--- src/rtl/mem_port_arbiter_if.sv ---
// Bus bundle between the two requesters, the shared memory and mem_port_arbiter.
// master is the arbiter's view; slave is the view of the requesters plus the memory.
interface mem_port_arbiter_if #(
  parameter int AW = 32,
  parameter int DW = 32
);
  logic          req0;
  logic          we0;
  logic [AW-1:0] addr0;
  logic [DW-1:0] wdata0;
  logic          ack0;
  logic          req1;
  logic          we1;
  logic [AW-1:0] addr1;
  logic [DW-1:0] wdata1;
  logic          ack1;
  logic [DW-1:0] rdata;
  logic [1:0]    gnt;
  logic          busy;
  logic          mem_en;
  logic          mem_we;
  logic [AW-1:0] mem_addr;
  logic [DW-1:0] mem_wdata;
  logic [DW-1:0] mem_rdata;

  modport master (
    input  req0, we0, addr0, wdata0, req1, we1, addr1, wdata1, mem_rdata,
    output ack0, ack1, rdata, gnt, busy, mem_en, mem_we, mem_addr, mem_wdata
  );

  modport slave (
    output req0, we0, addr0, wdata0, req1, we1, addr1, wdata1, mem_rdata,
    input  ack0, ack1, rdata, gnt, busy, mem_en, mem_we, mem_addr, mem_wdata
  );
endinterface

--- src/rtl/mem_port_arbiter.sv ---
// Two-port arbiter for the core's single unified memory: grants one access at a time,
// strobes the fixed-latency memory once, captures read data and returns a one-cycle ack.
module mem_port_arbiter #(
  parameter int AW  = 32,
  parameter int DW  = 32,
  parameter int LAT = 2
) (
  input logic                clk,
  input logic                reset,
  mem_port_arbiter_if.master bus
);
  localparam logic [7:0] LAT_CNT = 8'(LAT);

  typedef enum logic [1:0] {IDLE = 2'd0, BUSY = 2'd1, DONE = 2'd2} state_t;

  state_t        state;
  state_t        state_nxt;
  logic [7:0]    cnt;
  logic          last_gnt;
  logic [1:0]    gnt_q;
  logic          en_q;
  logic          we_q;
  logic [AW-1:0] addr_q;
  logic [DW-1:0] wdata_q;
  logic [DW-1:0] rdata_q;
  logic          any_req;
  logic          tie;
  logic          pick1;

  // On a tie the port that did not win the previous tie is served; a lone request always wins.
  always_comb begin
    any_req = bus.req0 | bus.req1;
    tie     = bus.req0 & bus.req1;
    pick1   = bus.req1 & (~bus.req0 | ~last_gnt);
  end

  always_ff @(posedge clk or posedge reset) begin
    if (reset) state <= IDLE;
    else       state <= state_nxt;
  end

  always_comb begin
    state_nxt = state;
    case (state)
      IDLE:    if (any_req) state_nxt = BUSY;
      BUSY:    if (cnt == 8'd0) state_nxt = DONE;
      DONE:    state_nxt = IDLE;
      default: state_nxt = IDLE;
    endcase
  end

  // Request fields are latched once at the grant edge so later requester activity is ignored.
  always_ff @(posedge clk or posedge reset) begin
    if (reset) begin
      cnt      <= 8'd0;
      last_gnt <= 1'b1;
      gnt_q    <= 2'b00;
      en_q     <= 1'b0;
      we_q     <= 1'b0;
      addr_q   <= '0;
      wdata_q  <= '0;
      rdata_q  <= '0;
    end else begin
      en_q <= 1'b0;
      case (state)
        IDLE: begin
          if (any_req) begin
            gnt_q   <= pick1 ? 2'b10 : 2'b01;
            we_q    <= pick1 ? bus.we1 : bus.we0;
            addr_q  <= pick1 ? bus.addr1 : bus.addr0;
            wdata_q <= pick1 ? bus.wdata1 : bus.wdata0;
            cnt     <= LAT_CNT;
            en_q    <= 1'b1;
            if (tie) last_gnt <= pick1;
          end
        end
        BUSY: begin
          if (cnt == 8'd0) begin
            if (!we_q) rdata_q <= bus.mem_rdata;
          end else begin
            cnt <= cnt - 8'd1;
          end
        end
        DONE: begin
          gnt_q <= 2'b00;
          we_q  <= 1'b0;
        end
        default: ;
      endcase
    end
  end

  always_comb begin
    bus.ack0      = (state == DONE) & gnt_q[0];
    bus.ack1      = (state == DONE) & gnt_q[1];
    bus.busy      = (state != IDLE);
    bus.gnt       = gnt_q;
    bus.rdata     = rdata_q;
    bus.mem_en    = en_q;
    bus.mem_we    = we_q;
    bus.mem_addr  = addr_q;
    bus.mem_wdata = wdata_q;
  end
endmodule

--- src/flat_wrapper.sv ---
// flat-port wrapper written by rule: the top's interface ports become plain ports
module mem_port_arbiter_flat 
#(
  parameter int AW  = 32,
  parameter int DW  = 32,
  parameter int LAT = 2
)
  (clk, reset, bus_req0, bus_we0, bus_addr0, bus_wdata0, bus_req1, bus_we1, bus_addr1, bus_wdata1, bus_mem_rdata, bus_ack0, bus_ack1, bus_rdata, bus_gnt, bus_busy, bus_mem_en, bus_mem_we, bus_mem_addr, bus_mem_wdata);
  mem_port_arbiter_if #(.AW(AW), .DW(DW)) bus_i ();
  input logic clk;
  input logic reset;
  input wire logic [$bits(bus_i.req0)-1:0] bus_req0;
  input wire logic [$bits(bus_i.we0)-1:0] bus_we0;
  input wire logic [$bits(bus_i.addr0)-1:0] bus_addr0;
  input wire logic [$bits(bus_i.wdata0)-1:0] bus_wdata0;
  input wire logic [$bits(bus_i.req1)-1:0] bus_req1;
  input wire logic [$bits(bus_i.we1)-1:0] bus_we1;
  input wire logic [$bits(bus_i.addr1)-1:0] bus_addr1;
  input wire logic [$bits(bus_i.wdata1)-1:0] bus_wdata1;
  input wire logic [$bits(bus_i.mem_rdata)-1:0] bus_mem_rdata;
  output wire logic [$bits(bus_i.ack0)-1:0] bus_ack0;
  output wire logic [$bits(bus_i.ack1)-1:0] bus_ack1;
  output wire logic [$bits(bus_i.rdata)-1:0] bus_rdata;
  output wire logic [$bits(bus_i.gnt)-1:0] bus_gnt;
  output wire logic [$bits(bus_i.busy)-1:0] bus_busy;
  output wire logic [$bits(bus_i.mem_en)-1:0] bus_mem_en;
  output wire logic [$bits(bus_i.mem_we)-1:0] bus_mem_we;
  output wire logic [$bits(bus_i.mem_addr)-1:0] bus_mem_addr;
  output wire logic [$bits(bus_i.mem_wdata)-1:0] bus_mem_wdata;
  assign bus_i.req0 = bus_req0;
  assign bus_i.we0 = bus_we0;
  assign bus_i.addr0 = bus_addr0;
  assign bus_i.wdata0 = bus_wdata0;
  assign bus_i.req1 = bus_req1;
  assign bus_i.we1 = bus_we1;
  assign bus_i.addr1 = bus_addr1;
  assign bus_i.wdata1 = bus_wdata1;
  assign bus_i.mem_rdata = bus_mem_rdata;
  assign bus_ack0 = bus_i.ack0;
  assign bus_ack1 = bus_i.ack1;
  assign bus_rdata = bus_i.rdata;
  assign bus_gnt = bus_i.gnt;
  assign bus_busy = bus_i.busy;
  assign bus_mem_en = bus_i.mem_en;
  assign bus_mem_we = bus_i.mem_we;
  assign bus_mem_addr = bus_i.mem_addr;
  assign bus_mem_wdata = bus_i.mem_wdata;
  mem_port_arbiter #(.AW(AW), .DW(DW), .LAT(LAT)) u_core (.clk(clk), .reset(reset), .bus(bus_i));
endmodule
--- config.mk ---
export PLATFORM = asap7
export DESIGN_NAME = mem_port_arbiter_flat
export DESIGN_NICKNAME = d
export VERILOG_FILES = /design/src/rtl/mem_port_arbiter_if.sv /design/src/rtl/mem_port_arbiter.sv /design/src/flat_wrapper.sv
export SDC_FILE = /design/constraint.sdc
export NUM_CORES = 1
export LEC_CHECK = 0
export BUFFER_PORTS_ARGS = -buffer_cell BUFx3_ASAP7_75t_R
export CAP_MARGIN = 20
export CORE_MARGIN = 1.5
export CORE_UTILIZATION = 44
export CORNER = TC
export CTS_BUF_LIST = BUFx16f_ASAP7_75t_R
export DETAILED_ROUTE_END_ITERATION = 10
export PLACE_DENSITY_LB_ADDON = 0.05
export SYNTH_ARGS = -nofsm -noshare
export SYNTH_HDL_FRONTEND = slang
export SYNTH_SLANG_ARGS = --single-unit
--- constraint.sdc ---
# times in ps, capacitances in fF
create_clock -name clk -period 460 [get_ports clk]
set_input_delay 69 -clock clk [delete_from_list [all_inputs] [get_ports clk]]
set_output_delay 69 -clock clk [all_outputs]
set_load 1 [all_outputs]
==> results by group, run 1 <==
Setup path
  • Worst path required time: 489 ps
  • Crit. End Element: flip-flop
  • Setup crit start kind: flip-flop
  • CP max FO: 28
  • Reg2Reg Setup Slack: 116 ps
  • R2R Path End: u_core.bus.rdata[12]
  • Crit Reg-Reg Startpoint: u_core.cnt[0]
  • FF-to-FF path depth: 5
  • Worst EP arrival: 373 ps
  • WS Path Type: reg2reg

Power and ir drop
  • Internal power: 1080 µW
  • Pwr per Cell Area: 15000 nW/µm²
  • Tot Pwr: 1590 µW
  • Sw frac: 32.0%
  • Sequential power share: 34.4%
  • Lkg Pwr: 0.0743 µW
  • Combinational share of power: 49.7%
  • VDD IR max: 3760 µV
  • Clock share of power: 15.9%
  • Switching pwr: 508 µW

Clocking
  • Post-CTS Hold Buffers: 0
  • CTS sink count: 111
  • Clock Pin Slew Worst Setup and Hold Paths: 14 ps
  • Root Buffer: BUFx16f
  • CTS tree: built
  • Clk buf depth: 2
  • Worst skew pair latency: 49 ps
  • H-tree levels: 3
  • # Post-CTS Setup Buffers: 0
  • Post-CTS sizing: 0
  • CTS buffer count: 9

STA
  • Final setup viols: 0
  • RSZ-0062 raised after global routing: no
  • Tcrit/Tclk final: 74.9%
  • Layout Skew: 4.16 ps
  • Post-layout min period: 344 ps
  • Worst-Margin Slew: 182 ps
  • Slew HR: 43.3%
  • Max-slew violation count: 0
  • Setup_tns: 0 ps
  • Fmax achieved: 2900 MHz
  • Hold Fails Final Rpt: 0

Die
  • Die X: 15.9 µm
  • Number of cell rows: 47
  • DIE AREA: 253 µm²
  • Die Y: 15.9 µm
  • I/O pin count: 269
  • Starting density of the core: 44.9%
  • Core box area: 163 µm²

Final layout
  • Most common cell after layout, fill and taps aside: BUFx3
  • Most frequent cells in the layout: 272 x BUFx3, 111 x DFFASRHQNx1, 111 x TIEHIx1
  • Fin nets: 967
  • Ratio of cells with drive above 1 in the final layout: 50.2%
  • Synth-to-Final Area Change: 44.3%
  • N_diodes: 0

GRT
  • Tot GR Track Use: 9.82%
  • Global-route wire length before repair: 3.09 mm
  • Overflow after GRT: 0
  • Pin count of the biggest net entering global routing: 66
  • Number of global-route vias before repair: 5853

Placed design
  • Placer Congestion: 0.588
  • Post-detail-place hpwl: 1.61 mm
  • Port bufs: 268

Synthesis
  • Seq/Total Area, Yosys: 57.5%
  • Mean cell area of the mapped netlist: 0.167 µm²
  • Netlist cell types: 28
  • Yosys reg bits: 111
  • Cell count after synthesis: 438
  • Ys Warns: 1
  • Post-synthesis instance area: 73.2 µm²
  • Synth async-reset ratio: 100%
  • Ys flop type: DFFASRHQNx1

Min path
  • Hold crit path type: in2reg
  • Hold depth: 2
  • Worst min-delay path startpoint: bus_mem_rdata[0]
  • Hold Path End: u_core.bus.rdata[0]

Routing
  • Detailed-route DRC error count: 0
  • Wire length on M3: 912 µm
  • Detail Route Antenna Nets: 0
  • First-pass detailed-route iteration total: 4
  • Routed len/inst: 2.30 µm
  • M2 WL: 658 µm
  • Initial DRC Count: 284
  • Drt total wl: 2.07 mm
  • Via count: 6105
  • Drt via density: 6.78
  • Routed wl M4: 273 µm

Run
  • # Max-Cap Violations: 0

Run status
  • Status: finished clean
[critical path: stages (launching register included)]
cell         delay [ps]
DFFASRHQNx1          84
AND4x1               70
AND5x2               62
BUFx3                48
AO21x1               30
OA21x2               22
[metal layers]
metal | global-route usage (%) | vias to the layer above
M2 | 19.9 | 3254
M6 | 0 | 0
M7 | 0 | -
M1 | - | 2164
M5 | 6.16 | 2
M3 | 17.9 | 507
M4 | 4.89 | 178
[final cells by class]
type,count,area (µm²)
clock buffer,9,2.89
inverter,112,4.94
tap,94,2.74
fill,855,57.5
timing repair buffer,274,24.1
multi-input combinational,182,23.3
tie,111,4.86
sequential,111,42.1
clock inverter,7,0.787
[registers in the layout, summed over array words and instances, names as in the netlist]
name and flops:
u_core.bus.mem_wdata 32, u_core.bus.gnt 2, u_core.last_gnt 1, u_core.state 2, u_core.bus.mem_addr 32, u_core.bus.mem_en 1
u_core.bus.rdata 32, u_core.bus.mem_we 1, u_core.cnt 8
[stage by stage]
| step | worst slack, ps | hold WS, ps | util [%] | instances | instance area [µm²] |
|---|---|---|---|---|---|
| CTS | 121 | 40.0 | 64.8 | 900 | 106 |
| global route | 104 | 38.9 | 64.8 | 900 | 106 |
| finish | 116 | 42.1 | 64.8 | 900 | 106 |
| floorplan | 179 | 55.4 | - | 548 | 78.0 |
| global placement | 129 | 58.5 | 62.5 | 884 | 102 |
| detailed placement | 124 | 57.1 | 62.5 | 884 | 102 |
[cell usage after synthesis (all sizes together), types with 3 or more instances]
cell | count | area (µm²)
OAI21 | 3 | 0.350
NAND2 | 4 | 0.408
BUF | 32 | 2.93
AO222 | 64 | 11.2
OA21 | 37 | 3.78
AND2 | 5 | 0.496
INV | 112 | 4.91
AND3 | 8 | 0.700
AND4 | 3 | 0.306
AO21 | 37 | 3.24
OAI22 | 6 | 0.875
DFFASRHQN | 111 | 42.1
[cell families (layout without fill, tap and decap cells)]
group	count (synthesis)	in the layout	share of synthesized area (%)
AO/OA/AOI/OAI	152	152	27.5
XOR/XNOR	1	1	0.219
buffers and inverters	144	402	10.7
flip-flops	111	111	57.5
other	1	111	0.0597
AND/OR/NAND/NOR	29	29	4.08
[power by group through the flow]
stage | Combinational (µW) | Sequential (µW) | Clock, µW
floorplan | 531 | 542 | 0
global placement | 783 | 550 | 0
detailed placement | 791 | 552 | 0
CTS | 794 | 547 | 256
global route | 825 | 553 | 265
finish | 789 | 546 | 253
[how the worst max path moves through the flow]
stage,from,end,depth (start not counted)
2_1_floorplan,reset,u_core.last_gnt,1
3_3_place_gp,u_core.cnt[0],u_core.bus.rdata[10],5
3_5_place_dp,u_core.cnt[0],u_core.bus.rdata[12],5
4_1_cts,u_core.cnt[0],u_core.bus.rdata[20],5
5_1_grt,u_core.cnt[0],u_core.bus.rdata[28],5
6_report,u_core.cnt[0],u_core.bus.rdata[12],5
Power figures use the tool's default switching activity.
==> inputs of run 2 (changes only) <==
--- a/config.mk
+++ b/config.mk
@@ -8,7 +8,7 @@
 export BUFFER_PORTS_ARGS = -buffer_cell BUFx3_ASAP7_75t_R
 export CAP_MARGIN = 20
 export CORE_MARGIN = 1.5
-export CORE_UTILIZATION = 44
+export CORE_UTILIZATION = 45
 export CORNER = TC
 export CTS_BUF_LIST = BUFx16f_ASAP7_75t_R
 export DETAILED_ROUTE_END_ITERATION = 10
==> constraint.sdc (replaced) <==
# times in ps, capacitances in fF
create_clock -name clk -period 350 [get_ports clk]
set_input_delay 52.5 -clock clk [delete_from_list [all_inputs] [get_ports clk]]
set_output_delay 52.5 -clock clk [all_outputs]
set_load 1 [all_outputs]
==> run 2 against run 1 <==
Against the previous run: die area is 1.8% lower; combinational power is 34% higher; first-iteration DRC count is 25% lower; critical path depth is 1 lower; maximum frequency is 11% higher; clock power is 29% higher; via count is 0.87% higher; clock skew is 0.45 ps lower; setup slack worse by 77 ps; cell area is 0.32% higher.
==> results by group, run 2 (synthesis results as in run 1) <==
Final layout
  • Ratio of cells with drive above 1 in the final layout: 50.5% (was 50.2%)
  • Cell area after layout: 106 µm² (about the same)
  • Most frequent cells in the layout: 275 x BUFx3, 111 x INVx1, 111 x DFFASRHQNx1, 111 x TIEHIx1, 64 x AO222x2 (was 272 x BUFx3, 111 x DFFASRHQNx1, 111 x TIEHIx1)
  • Most common cell after layout, fill and taps aside: BUFx3 (unchanged)
  • Synth-to-Final Area Change: 44.7% (was 44.3%)
  • Fin nets: 973 (was 967)
  • N_diodes: 0 (unchanged)

Placed design
  • Area after DPL: 103 µm² (was 102 µm²)
  • Post-detail-place hpwl: 1.63 mm (was 1.61 mm)
  • Placer Congestion: 0.585 (was 0.588)
  • Port bufs: 268 (unchanged)

GRT
  • Global-route wire length before repair: 3.15 mm (was 3.09 mm)
  • Overflow after GRT: 0 (unchanged)
  • Number of global-route vias before repair: 5748 (was 5853)
  • Pin count of the biggest net entering global routing: 66 (unchanged)
  • Tot GR Track Use: 10.0% (was 9.82%)

STA
  • Hold Fails Final Rpt: 0 (unchanged)
  • Setup_tns: 0 ps (unchanged)
  • Max-slew violation count: 0 (unchanged)
  • Fmax achieved: 3210 MHz (was 2900 MHz)
  • Tcrit/Tclk final: 89.0% (was 74.9%)
  • RSZ-0062 raised after global routing: no (unchanged)
  • Final setup viols: 0 (unchanged)
  • Layout Skew: 3.71 ps (was 4.16 ps)
  • Slew HR: 50.7% (was 43.3%)
  • Worst-Margin Slew: 158 ps (was 182 ps)
  • Post-layout min period: 312 ps (was 344 ps)

Power and ir drop
  • Tot Pwr: 2090 µW (was 1590 µW)
  • Combinational share of power: 50.5% (was 49.7%)
  • Pwr per Cell Area: 19800 nW/µm² (was 15000 nW/µm²)
  • Sequential power share: 33.9% (was 34.4%)
  • Internal power: 1430 µW (was 1080 µW)
  • Switching pwr: 667 µW (was 508 µW)
  • Lkg Pwr: 0.0755 µW (was 0.0743 µW)
  • Clock share of power: 15.6% (was 15.9%)
  • Sw frac: 31.8% (was 32.0%)
  • VDD IR max: 5310 µV (was 3760 µV)

Die
  • Die Y: 15.8 µm (was 15.9 µm)
  • DIE AREA: 248 µm² (was 253 µm²)
  • Number of cell rows: 46 (was 47)
  • Die X: 15.8 µm (was 15.9 µm)
  • Core box area: 158 µm² (was 163 µm²)
  • Starting density of the core: 46.5% (was 44.9%)
  • I/O pin count: 269 (unchanged)

Routing
  • Detailed-route DRC error count: 0 (unchanged)
  • Via count: 6158 (was 6105)
  • Routed wl M4: 320 µm (was 273 µm)
  • Initial DRC Count: 213 (was 284)
  • M2 WL: 690 µm (was 658 µm)
  • Detail Route Antenna Nets: 0 (unchanged)
  • Drt total wl: 2.10 mm (was 2.07 mm)
  • Wire length on M3: 911 µm (was 912 µm)
  • First-pass detailed-route iteration total: 4 (unchanged)
  • Drt via density: 6.81 (was 6.78)
  • Routed len/inst: 2.33 µm (was 2.30 µm)

Clocking
  • Worst skew pair latency: 48 ps (was 49 ps)
  • CTS tree: built (unchanged)
  • CTS sink count: 111 (unchanged)
  • Post-CTS sizing: 0 (unchanged)
  • Clk buf depth: 2 (unchanged)
  • H-tree levels: 3 (unchanged)
  • Clock Pin Slew Worst Setup and Hold Paths: 13 ps (was 14 ps)
  • Root Buffer: BUFx16f (unchanged)
  • CTS buffer count: 9 (unchanged)
  • # Post-CTS Setup Buffers: 0 (unchanged)
  • Post-CTS Hold Buffers: 0 (unchanged)

Min path
  • Hold crit path type: in2reg (unchanged)

Setup path
  • Worst path required time: 390 ps (was 489 ps)
  • WS Path Type: reg2reg (unchanged)
  • CP max FO: 32 (was 28)
  • Worst EP arrival: 352 ps (was 373 ps)
  • Crit. End Element: flip-flop (unchanged)
  • Setup crit start kind: flip-flop (unchanged)

Run
  • # Max-Cap Violations: 0 (unchanged)

Run status
  • Status: finished clean (unchanged)
run 2: through the flow:
stage / setup slack (ps) / instances / util, % / hold slack [ps]
5_1_grt: 26.7 / 904 / 67.2 / 23.8
2_1_floorplan: 79.6 / 548 / - / 55.4
3_3_place_gp: 49.9 / 888 / 65.1 / 57.8
6_report: 38.3 / 904 / 67.2 / 26.0
3_5_place_dp: 44.2 / 888 / 65.1 / 57.5
4_1_cts: 41.1 / 904 / 67.2 / 23.6
run 2: cell type report:
cell class	instances	area, µm²
Fill cell	858	51.6
Sequential cell	111	42.1
Timing Repair Buffer	280	24.8
Multi-Input combinational cell	182	23.3
Inverter	112	4.94
Tie cell	111	4.86
Clock buffer	9	2.89
Tap cell	92	2.68
Clock inverter	7	0.481
run 2: power by group through the flow:
stage	clock [µW]	combinational, µW	sequential, µW
3_3_place_gp	0	1050	716
5_1_grt	340	1110	719
3_5_place_dp	0	1060	718
4_1_cts	328	1060	711
6_report	326	1060	710
2_1_floorplan	0	698	712
run 2: worst paths after layout:
kind / start / end / slack, ps / cells after the start
max reg2reg: u_core.cnt[1] / u_core.bus.rdata[27] / 38 / 4
min in group asynchronous: reset / u_core.state[1] / 28 / 2
min reg2reg: u_core.bus.gnt[1] / u_core.bus.gnt[1] / 57 / 1
max: u_core.cnt[1] / u_core.bus.rdata[27] / 38 / 4
max in group asynchronous: reset / u_core.bus.rdata[9] / 218 / 3
min: bus_mem_rdata[3] / u_core.bus.rdata[3] / 26 / 2
run 2: worst max-delay path, stage by stage, from the launching register on:
cell	delay, ps
DFFASRHQNx1	73
AND4x1	43
AND5x2	75
NAND2x2	63
OA21x2	44
run 2: per-layer routing:
| layer | vias up | GRT usage, % | share of wire [%] |
|---|---|---|---|
| M1 | 2176 | - | - |
| M2 | 3280 | 20.5 | 33 |
| M3 | 535 | 18.1 | 43 |
| M4 | 167 | 5.98 | 15 |
| M5 | 0 | 5.32 | 8.6 |
| M6 | 0 | 0 | 0 |
| M7 | - | 0 | 0 |
